### src/rtl/pattern_mem_arbiter_if.sv
// Bus bundle tying the pattern memory arbiter to the video fetcher, the CPU port and the pattern RAM.
interface pattern_mem_arbiter_if #(
  parameter int ADDR_W = 12,
  parameter int DATA_W = 16,
  parameter int WAIT_W = 8
);
  logic              vid_req;
  logic [ADDR_W-1:0] vid_addr;
  logic              vid_valid;
  logic [DATA_W-1:0] vid_data;
  logic              cpu_req;
  logic              cpu_we;
  logic [ADDR_W-1:0] cpu_addr;
  logic [DATA_W-1:0] cpu_wdata;
  logic              cpu_ack;
  logic [DATA_W-1:0] cpu_rdata;
  logic [ADDR_W-1:0] mem_addr;
  logic              mem_we;
  logic [DATA_W-1:0] mem_wdata;
  logic [DATA_W-1:0] mem_rdata;
  logic              starve;
  logic [WAIT_W-1:0] wait_max;

  // Arbiter side: consumes requests and RAM read data, drives everything else.
  modport slave (
    input  vid_req, vid_addr, cpu_req, cpu_we, cpu_addr, cpu_wdata, mem_rdata,
    output vid_valid, vid_data, cpu_ack, cpu_rdata, mem_addr, mem_we, mem_wdata,
           starve, wait_max
  );

  // Requester/RAM side: the mirror image of the arbiter view.
  modport master (
    output vid_req, vid_addr, cpu_req, cpu_we, cpu_addr, cpu_wdata, mem_rdata,
    input  vid_valid, vid_data, cpu_ack, cpu_rdata, mem_addr, mem_we, mem_wdata,
           starve, wait_max
  );
endinterface

### src/rtl/pattern_mem_arbiter.sv
// Shares one single-port pattern RAM between the hard real-time video tile fetcher (always wins)
// and the CPU port (req/ack, idle slots only), and tracks how long the CPU is kept waiting.
module pattern_mem_arbiter #(
  parameter int ADDR_W       = 12,
  parameter int DATA_W       = 16,
  parameter int RD_LAT       = 1,
  parameter int WAIT_W       = 8,
  parameter int STARVE_LIMIT = 200
) (
  input logic                  clk,
  input logic                  rst_n,
  pattern_mem_arbiter_if.slave bus
);

  localparam int                CNT_W      = $clog2(RD_LAT + 1);
  localparam logic [CNT_W-1:0]  RD_LAT_CNT = CNT_W'(RD_LAT);
  localparam logic [WAIT_W-1:0] WAIT_SAT   = '1;
  localparam logic [WAIT_W-1:0] STARVE_THR = WAIT_W'(STARVE_LIMIT);

  typedef enum logic [1:0] {IDLE, WR_ACK, RD_WAIT, RD_ACK} cpu_state_t;

  cpu_state_t        state;
  logic [CNT_W-1:0]  rd_cnt;
  logic [RD_LAT:0]   vid_tag;
  logic [WAIT_W-1:0] wait_cnt;
  logic [WAIT_W-1:0] wait_next;
  logic              vid_win;
  logic              cpu_win;
  logic [ADDR_W-1:0] grant_addr;

  // Fixed-priority grant: video first, CPU only when nothing of its own is outstanding.
  always_comb begin
    vid_win    = bus.vid_req;
    cpu_win    = !bus.vid_req && (state == IDLE) && bus.cpu_req;
    grant_addr = vid_win ? bus.vid_addr : bus.cpu_addr;
  end

  // Next CPU wait length: grows only while an idle CPU is blocked by video, saturating.
  always_comb begin
    wait_next = wait_cnt;
    if (!bus.cpu_req || cpu_win) begin
      wait_next = '0;
    end else if ((state == IDLE) && vid_win && (wait_cnt != WAIT_SAT)) begin
      wait_next = wait_cnt + 1'b1;
    end
  end

  // Register the winner onto the RAM port; with no winner the address is left where it was.
  always_ff @(posedge clk or negedge rst_n) begin
    if (!rst_n) begin
      bus.mem_addr  <= '0;
      bus.mem_we    <= 1'b0;
      bus.mem_wdata <= '0;
    end else begin
      bus.mem_we <= 1'b0;
      if (vid_win || cpu_win) begin
        bus.mem_addr <= grant_addr;
      end
      if (cpu_win && bus.cpu_we) begin
        bus.mem_we    <= 1'b1;
        bus.mem_wdata <= bus.cpu_wdata;
      end
    end
  end

  // Tag each video issue and return its read word RD_LAT+1 cycles later, in issue order.
  always_ff @(posedge clk or negedge rst_n) begin
    if (!rst_n) begin
      vid_tag       <= '0;
      bus.vid_valid <= 1'b0;
      bus.vid_data  <= '0;
    end else begin
      vid_tag       <= {vid_tag[RD_LAT-1:0], vid_win};
      bus.vid_valid <= vid_tag[RD_LAT];
      if (vid_tag[RD_LAT]) begin
        bus.vid_data <= bus.mem_rdata;
      end
    end
  end

  // CPU access sequencer: one access at a time, ACK registered, read word captured as it returns.
  always_ff @(posedge clk or negedge rst_n) begin
    if (!rst_n) begin
      state         <= IDLE;
      rd_cnt        <= '0;
      bus.cpu_ack   <= 1'b0;
      bus.cpu_rdata <= '0;
    end else begin
      bus.cpu_ack <= 1'b0;
      case (state)
        IDLE: begin
          if (cpu_win) begin
            if (bus.cpu_we) begin
              state       <= WR_ACK;
              bus.cpu_ack <= 1'b1;
            end else begin
              state  <= RD_WAIT;
              rd_cnt <= RD_LAT_CNT;
            end
          end
        end
        WR_ACK: state <= IDLE;
        RD_WAIT: begin
          if (rd_cnt == '0) begin
            state         <= RD_ACK;
            bus.cpu_ack   <= 1'b1;
            bus.cpu_rdata <= DATA_W'(bus.mem_rdata);
          end else begin
            rd_cnt <= rd_cnt - 1'b1;
          end
        end
        RD_ACK:  state <= IDLE;
        default: state <= IDLE;
      endcase
    end
  end

  // Starvation tracking; STARVE and WAIT_MAX follow the wait length as it is stored.
  always_ff @(posedge clk or negedge rst_n) begin
    if (!rst_n) begin
      wait_cnt     <= '0;
      bus.starve   <= 1'b0;
      bus.wait_max <= '0;
    end else begin
      wait_cnt   <= wait_next;
      bus.starve <= (wait_next >= STARVE_THR);
      if (wait_next > bus.wait_max) begin
        bus.wait_max <= wait_next;
      end
    end
  end

endmodule

### src/flat_wrapper.sv
// flat-port wrapper written by rule: the top's interface ports become plain ports
module pattern_mem_arbiter_flat 
#(
  parameter int ADDR_W       = 12,
  parameter int DATA_W       = 16,
  parameter int RD_LAT       = 1,
  parameter int WAIT_W       = 8,
  parameter int STARVE_LIMIT = 200
)
  (clk, rst_n, bus_vid_req, bus_vid_addr, bus_cpu_req, bus_cpu_we, bus_cpu_addr, bus_cpu_wdata, bus_mem_rdata, bus_vid_valid, bus_vid_data, bus_cpu_ack, bus_cpu_rdata, bus_mem_addr, bus_mem_we, bus_mem_wdata, bus_starve, bus_wait_max);
  pattern_mem_arbiter_if #(.ADDR_W(ADDR_W), .DATA_W(DATA_W), .WAIT_W(WAIT_W)) bus_i ();
  input logic clk;
  input logic rst_n;
  input wire logic [$bits(bus_i.vid_req)-1:0] bus_vid_req;
  input wire logic [$bits(bus_i.vid_addr)-1:0] bus_vid_addr;
  input wire logic [$bits(bus_i.cpu_req)-1:0] bus_cpu_req;
  input wire logic [$bits(bus_i.cpu_we)-1:0] bus_cpu_we;
  input wire logic [$bits(bus_i.cpu_addr)-1:0] bus_cpu_addr;
  input wire logic [$bits(bus_i.cpu_wdata)-1:0] bus_cpu_wdata;
  input wire logic [$bits(bus_i.mem_rdata)-1:0] bus_mem_rdata;
  output wire logic [$bits(bus_i.vid_valid)-1:0] bus_vid_valid;
  output wire logic [$bits(bus_i.vid_data)-1:0] bus_vid_data;
  output wire logic [$bits(bus_i.cpu_ack)-1:0] bus_cpu_ack;
  output wire logic [$bits(bus_i.cpu_rdata)-1:0] bus_cpu_rdata;
  output wire logic [$bits(bus_i.mem_addr)-1:0] bus_mem_addr;
  output wire logic [$bits(bus_i.mem_we)-1:0] bus_mem_we;
  output wire logic [$bits(bus_i.mem_wdata)-1:0] bus_mem_wdata;
  output wire logic [$bits(bus_i.starve)-1:0] bus_starve;
  output wire logic [$bits(bus_i.wait_max)-1:0] bus_wait_max;
  assign bus_i.vid_req = bus_vid_req;
  assign bus_i.vid_addr = bus_vid_addr;
  assign bus_i.cpu_req = bus_cpu_req;
  assign bus_i.cpu_we = bus_cpu_we;
  assign bus_i.cpu_addr = bus_cpu_addr;
  assign bus_i.cpu_wdata = bus_cpu_wdata;
  assign bus_i.mem_rdata = bus_mem_rdata;
  assign bus_vid_valid = bus_i.vid_valid;
  assign bus_vid_data = bus_i.vid_data;
  assign bus_cpu_ack = bus_i.cpu_ack;
  assign bus_cpu_rdata = bus_i.cpu_rdata;
  assign bus_mem_addr = bus_i.mem_addr;
  assign bus_mem_we = bus_i.mem_we;
  assign bus_mem_wdata = bus_i.mem_wdata;
  assign bus_starve = bus_i.starve;
  assign bus_wait_max = bus_i.wait_max;
  pattern_mem_arbiter #(.ADDR_W(ADDR_W), .DATA_W(DATA_W), .RD_LAT(RD_LAT), .WAIT_W(WAIT_W), .STARVE_LIMIT(STARVE_LIMIT)) u_core (.clk(clk), .rst_n(rst_n), .bus(bus_i));
endmodule
### config.mk
export PLATFORM = ihp-sg13g2
export DESIGN_NAME = pattern_mem_arbiter_flat
export DESIGN_NICKNAME = d
export VERILOG_FILES = /design/src/rtl/pattern_mem_arbiter_if.sv /design/src/rtl/pattern_mem_arbiter.sv /design/src/flat_wrapper.sv
export SDC_FILE = /design/constraint.sdc
export NUM_CORES = 1
export LEC_CHECK = 0
export BUFFER_PORTS_ARGS = -buffer_cell sg13g2_buf_2
export CAP_MARGIN = 20
export CORE_ASPECT_RATIO = 0.7
export CORE_UTILIZATION = 35
export DETAILED_ROUTE_END_ITERATION = 10
export PLACE_DENSITY = 0.67
export SLEW_MARGIN = 40
export SYNTH_ARGS = -nofsm -noshare
export SYNTH_HDL_FRONTEND = slang
export SYNTH_SLANG_ARGS = --single-unit
### constraint.sdc
create_clock -name clk -period 4.73 [get_ports clk]
set_input_delay 0.7095 -clock clk [delete_from_list [all_inputs] [get_ports clk]]
set_output_delay 0.7095 -clock clk [all_outputs]
set_load 0.02 [all_outputs]
# Word level (Yosys, flattened, before mapping)
# Index checks and enable logic that the tools add are counted.
# W data, S select, Z words.
dict set report word_totals {
  ff_bits 85
  input_bits 61
}
dict set report op_classes {
  muxes 16
  n_addsub 2
  eq_ne 7
  bitwise 1
  n_reduce_logical 15
  order_cmp 2
}
# cell count
set op_table {}
lappend op_table {{$mux W8} 2}
lappend op_table {{$mux W12} 1}
lappend op_table {{$add A8 B1 Y8 const B} 1}
lappend op_table {{$ge A8 B8 Y1 const B} 1}
lappend op_table {{$gt A8 B8 Y1} 1}
lappend op_table {{$ne A8 B8 Y1 const B} 1}
lappend op_table {{$mux W1} 7}
lappend op_table {{$mux W2} 3}
lappend op_table {{$pmux W2 S3} 1}
lappend op_table {{$logic_and A1 B1 Y1} 5}
lappend op_table {{$eq A2 B2 Y1 const B} 2}
lappend op_table {{$ne A2 B2 Y1 const B} 2}
lappend op_table {{$pmux W1 S2} 2}
lappend op_table {{$reduce_and A2 Y1} 2}
lappend op_table {{$reduce_and A3 Y1} 1}
lappend op_table {{$eq A2 B1 Y1 const B} 1}
lappend op_table {{$logic_not A1 Y1} 2}
lappend op_table {{$logic_not A2 Y1} 1}
lappend op_table {{$logic_or A1 B1 Y1} 2}
lappend op_table {{$ne A2 B1 Y1 const B} 1}
lappend op_table {{$reduce_bool A2 Y1} 1}
lappend op_table {{$reduce_or A2 Y1} 1}
lappend op_table {{$not A1 Y1} 1}
lappend op_table {{$sub A1 B1 Y1 const B} 1}

# Longest topological paths before layout
dict set report depth {
  ltp_word 6
  mapped_depth 11
  ltp_nobuf 8
}

# Least setup slack after synthesis
# No wires, ideal clock.
dict set report synth_path {
  path_type {input -> register}
  startpoint {input port bus_vid_req}
  endpoint {register u_core.bus.wait_max[1] (netlist name)}
  cell_stages 10
  t_arrival_ps 1918
  n_path_buf 2
  slack_ps 2692
  path_cell_list {buf_1 nand3_1 nor4_1 mux2_1 nand2_1 o21ai_1 nor4_1 o21ai_1 buf_4 mux2_1}
}
dict set report synth_via {
  elab_chain_len 6
  elab_cells_between_ends 9
  cone_classes {order compare: 1; mux: 2; reduce/logical: 6}
}
# item line
set synth_lines {}
lappend synth_lines {{from (decl)} flat_wrapper.sv:14} ;# input wire logic [$bits(bus_i.vid_req)-1:0] bus_vid_req;
lappend synth_lines {{$logic_not A1 Y1} pattern_mem_arbiter.sv:34} ;# cpu_win = !bus.vid_req && (state == IDLE) && bus.cpu_req;
lappend synth_lines {{$logic_and A1 B1 Y1 (2 in series)} pattern_mem_arbiter.sv:34}
lappend synth_lines {{$logic_or A1 B1 Y1} pattern_mem_arbiter.sv:41} ;# if (!bus.cpu_req || cpu_win) begin
lappend synth_lines {{$mux W8 (*)} pattern_mem_arbiter.sv:41}
lappend synth_lines {{$gt A8 B8 Y1} pattern_mem_arbiter.sv:127} ;# if (wait_next > bus.wait_max) begin
# Mark *: on every way between the ends. The rest lies on a longest branch, timed or not.
# A chain may end at the register's enable or synchronous reset.

# Worst setup path in the final report
dict set report layout_path {
  startpoint {input port bus_vid_req}
  endpoint {register u_core.bus.wait_max[1] (netlist name)}
}
dict set report layout_via {
  elab_chain_len 6
  elab_cells_between_ends 9
  cone_classes {order compare: 1; mux: 2; reduce/logical: 6}
}
# item line
set layout_lines {}
lappend layout_lines {{$logic_not A1 Y1} pattern_mem_arbiter.sv:34}
lappend layout_lines {{$logic_and A1 B1 Y1 (2 in series)} pattern_mem_arbiter.sv:34}
lappend layout_lines {{$logic_or A1 B1 Y1} pattern_mem_arbiter.sv:41}
lappend layout_lines {{$mux W8 (*)} pattern_mem_arbiter.sv:41}
lappend layout_lines {{$gt A8 B8 Y1} pattern_mem_arbiter.sv:127}
# Marked as above.

==> summary.txt <==
Outcome
  – Status: finished, violations left
  – Failing checks: fanout limit

Floorplanning
  – FP Rows: 30
  – Die ar.: 30,340 um^2
  – Die Y: 151.1 um
  – Core area: 18,720 um^2
  – Top Ports: 133
  – Die Span X: 200.8 um
  – Initial Util: 0.3598
  – Tap cells: 0

Job
  – MaxCap Viol Count: 0

STA
  – Setup TNS: 0 ns
  – Tmin final: 2.221 ns
  – Period utilization: 0.4696
  – Slew margin rel.: 0.8349
  – Least-Margin Pin Slew: 0.4139 ns
  – Final setup violating endpoints: 0
  – Clock Skew: 0.01095 ns
  – Final Hold Fails: 0
  – RSZ-0062 raised after global routing: false
  – Fin Hold WS: 0.1964 ns
  – Final Max Tran Viols: 0
  – Max-fanout violation count: 1
  – F_max: 0.4502 GHz

Final layout
  – Area grow syn2layout: 31.05%
  – Fill cells: 1,059
  – ANT cells: 0
  – Ratio of cells with drive above 1 in the final layout: 0.3074
  – Nets: 540

Route
  – Iteration-0 DRC Markers: 136
  – Vias: 2,884
  – 1st-pass router iterations: 4
  – Final wirelength: 14,530 um
  – DR WL/cell: 29.78 um
  – Vias per cell: 5.910
  – DRC: 0
  – Remaining antenna violation count: 0

Clocking
  – Skew-Pair Late Insertion Delay: 0.29 ns
  – CTS tree: built
  – Clock Path Buffers: 2
  – H-tree depth: 4
  – Post-CTS Resized: 0
  – Hold Buf Count CTS: 0
  – TritonCTS Buffers: 17
  – Post-CTS Setup Inserts: 0
  – # clock sinks: 85
  – Root buf cell: buf_8
  – Clk slew on worst S/H paths: 0.03 ns

Global routing
  – GRT Total Usage: 0.06573
  – GR Overflow Total: 0
  – Vias in the first global route: 3,170
  – Initial antenna violation count: 0
  – Largest net degree at the start of global routing: 17
  – First-pass GRT wire length: 22,230 um

Logic synthesis
  – Yosys Warn Count: 1
  – Top-count cell post-synth: dfrbpq_1
  – Synthesis-stage register bit count: 85
  – Synth top area cells: dfrbpq_1 (62%), mux2_1 (16%), a21oi_1 (2.7%), nand2_1 (2.6%), o21ai_1 (2.6%)
  – Synth area leader: dfrbpq_1
  – Syn_area_per_cell: 21.39 um^2
  – Area fraction of the dominant cell type after synthesis: 0.6181
  – Main synth FF type: dfrbpq_1
  – Seq/Total Area, Yosys: 0.6181
  – Distinct cells, synth: 27
  – Mapped Nets: 376
  – Syn Inst Count: 315
  – Post-synthesis cell area: 6737 um^2
  – Top cells by count, synth: dfrbpq_1 (85), mux2_1 (58), nand2_1 (24)

Power
  – Leakage: 0.6858 uW
  – Power per cell area: 293.0 nW/um^2
  – Peak supply drop: 0.003530 V

Worst hold path
  – Worst hold path class: reg -> reg

Placement
  – Input/output buffers: 132
  – Routability Congestion: 0.5170
  – Post-DP HPWL: 11,580 um

Critical path
  – Startpoint Class: input pin
  – CP Max Fanout: 8
  – Required @ worst endpoint: 4.90 ns
  – WS Path Type: in -> reg
  – CP endpoint kind: flop
  – Crit path DAT: 2.39 ns
[power by group]
| part | switching (uW) | internal (uW) |
|---|---|---|
| registers | 75.1 | 1240 |
| clock network | 230 | 512 |
| logic | 276 | 255 |
| total | 581 | 2010 |
[logic make-up after synthesis]
family | Yosys count | synth area share
AND/OR/NAND/NOR | 96 | 0.1298
flip-flops | 85 | 0.6181
multiplexers | 58 | 0.1562
AO/OA/AOI/OAI | 47 | 0.06704
buffers and inverters | 29 | 0.02882
[layout by cell type (no fill, tap or decap), drive strengths merged, types with 9 or more instances in the layout]
cell	instances
nor2	10
o21ai	19
mux2	58
dfrbpq	85
nand2	24
inv	25
buf	177
a21oi	20
nor3	9
and2	17
[final cells by class]
class | instances | area, um^2 | share of cell area
multi-input cells | 201 | 2379 | 0.2694
clock inverters | 11 | 59.88 | 0.006782
inverters | 14 | 76.20 | 0.008631
repair buffers | 160 | 1401 | 0.1587
clock buffers | 17 | 749.3 | 0.08487
flip-flops and latches | 85 | 4164 | 0.4716
[through the flow]
| stage | cells | cell area (um^2) | setup slack (ns) | utilization | power [uW] |
|---|---|---|---|---|---|
| 2_1_floorplan | 315 | 6737 | 2.692 | - | 1628 |
| 3_3_place_gp | 460 | 8020 | 2.310 | 0.4283 | 1847 |
| 3_5_place_dp | 460 | 8020 | 2.217 | 0.4283 | 1859 |
| 4_1_cts | 488 | 8829 | 2.517 | 0.4715 | 2612 |
| 5_1_grt | 488 | 8829 | 2.318 | 0.4715 | 2696 |
| 6_report | 488 | 8829 | 2.509 | 0.4715 | 2587 |
[metal layers]
layer | vias to the layer above | wire length, um | part of all wire | GRT usage
Metal5 | - | 0 | 0 | 0
Metal2 | 1330 | 7170 | 0.49 | 0.1530
Metal4 | 0 | 288 | 0.020 | 0
Metal1 | 1505 | - | - | -
Metal3 | 49 | 7072 | 0.49 | 0.1140
[sequential cells by signal (all words and copies together), names as in the netlist]
| register | flops |
|---|---|
| u_core.bus.vid_data | 16 |
| u_core.bus.mem_addr | 12 |
| u_core.bus.wait_max | 8 |
| u_core.bus.vid_valid | 1 |
| u_core.bus.mem_we | 1 |
| u_core.bus.cpu_rdata | 16 |
| u_core.vid_tag | 2 |
| u_core.bus.starve | 1 |
| u_core.state | 2 |
| u_core.rd_cnt | 1 |
| u_core.bus.cpu_ack | 1 |
| u_core.wait_cnt | 8 |
| u_core.bus.mem_wdata | 16 |
[path summary, 6_finish.rpt]
path	from	to	slack, ns	cells after the start
setup / recovery	bus_vid_req	u_core.bus.wait_max[1]	2.51	10
hold / removal	u_core.vid_tag[0]	u_core.vid_tag[1]	0.20	0
setup reg to reg	u_core.wait_cnt[3]	u_core.bus.wait_max[1]	2.54	8
hold reg to reg	u_core.vid_tag[0]	u_core.vid_tag[1]	0.20	0
max in group asynchronous	rst_n	u_core.bus.mem_addr[5]	3.17	5
min in group asynchronous	rst_n	u_core.bus.mem_wdata[8]	0.64	1
[worst max-delay path: stages]
cell,delay [ns]
buf_2,0.07
buf_1,0.12
inv_1,0.16
nor4_1,0.30
a21oi_1,0.14
o21ai_1,0.17
a22oi_1,0.12
nor4_1,0.14
o21ai_1,0.27
mux2_1,0.19
(Power assumes the default switching activity.)
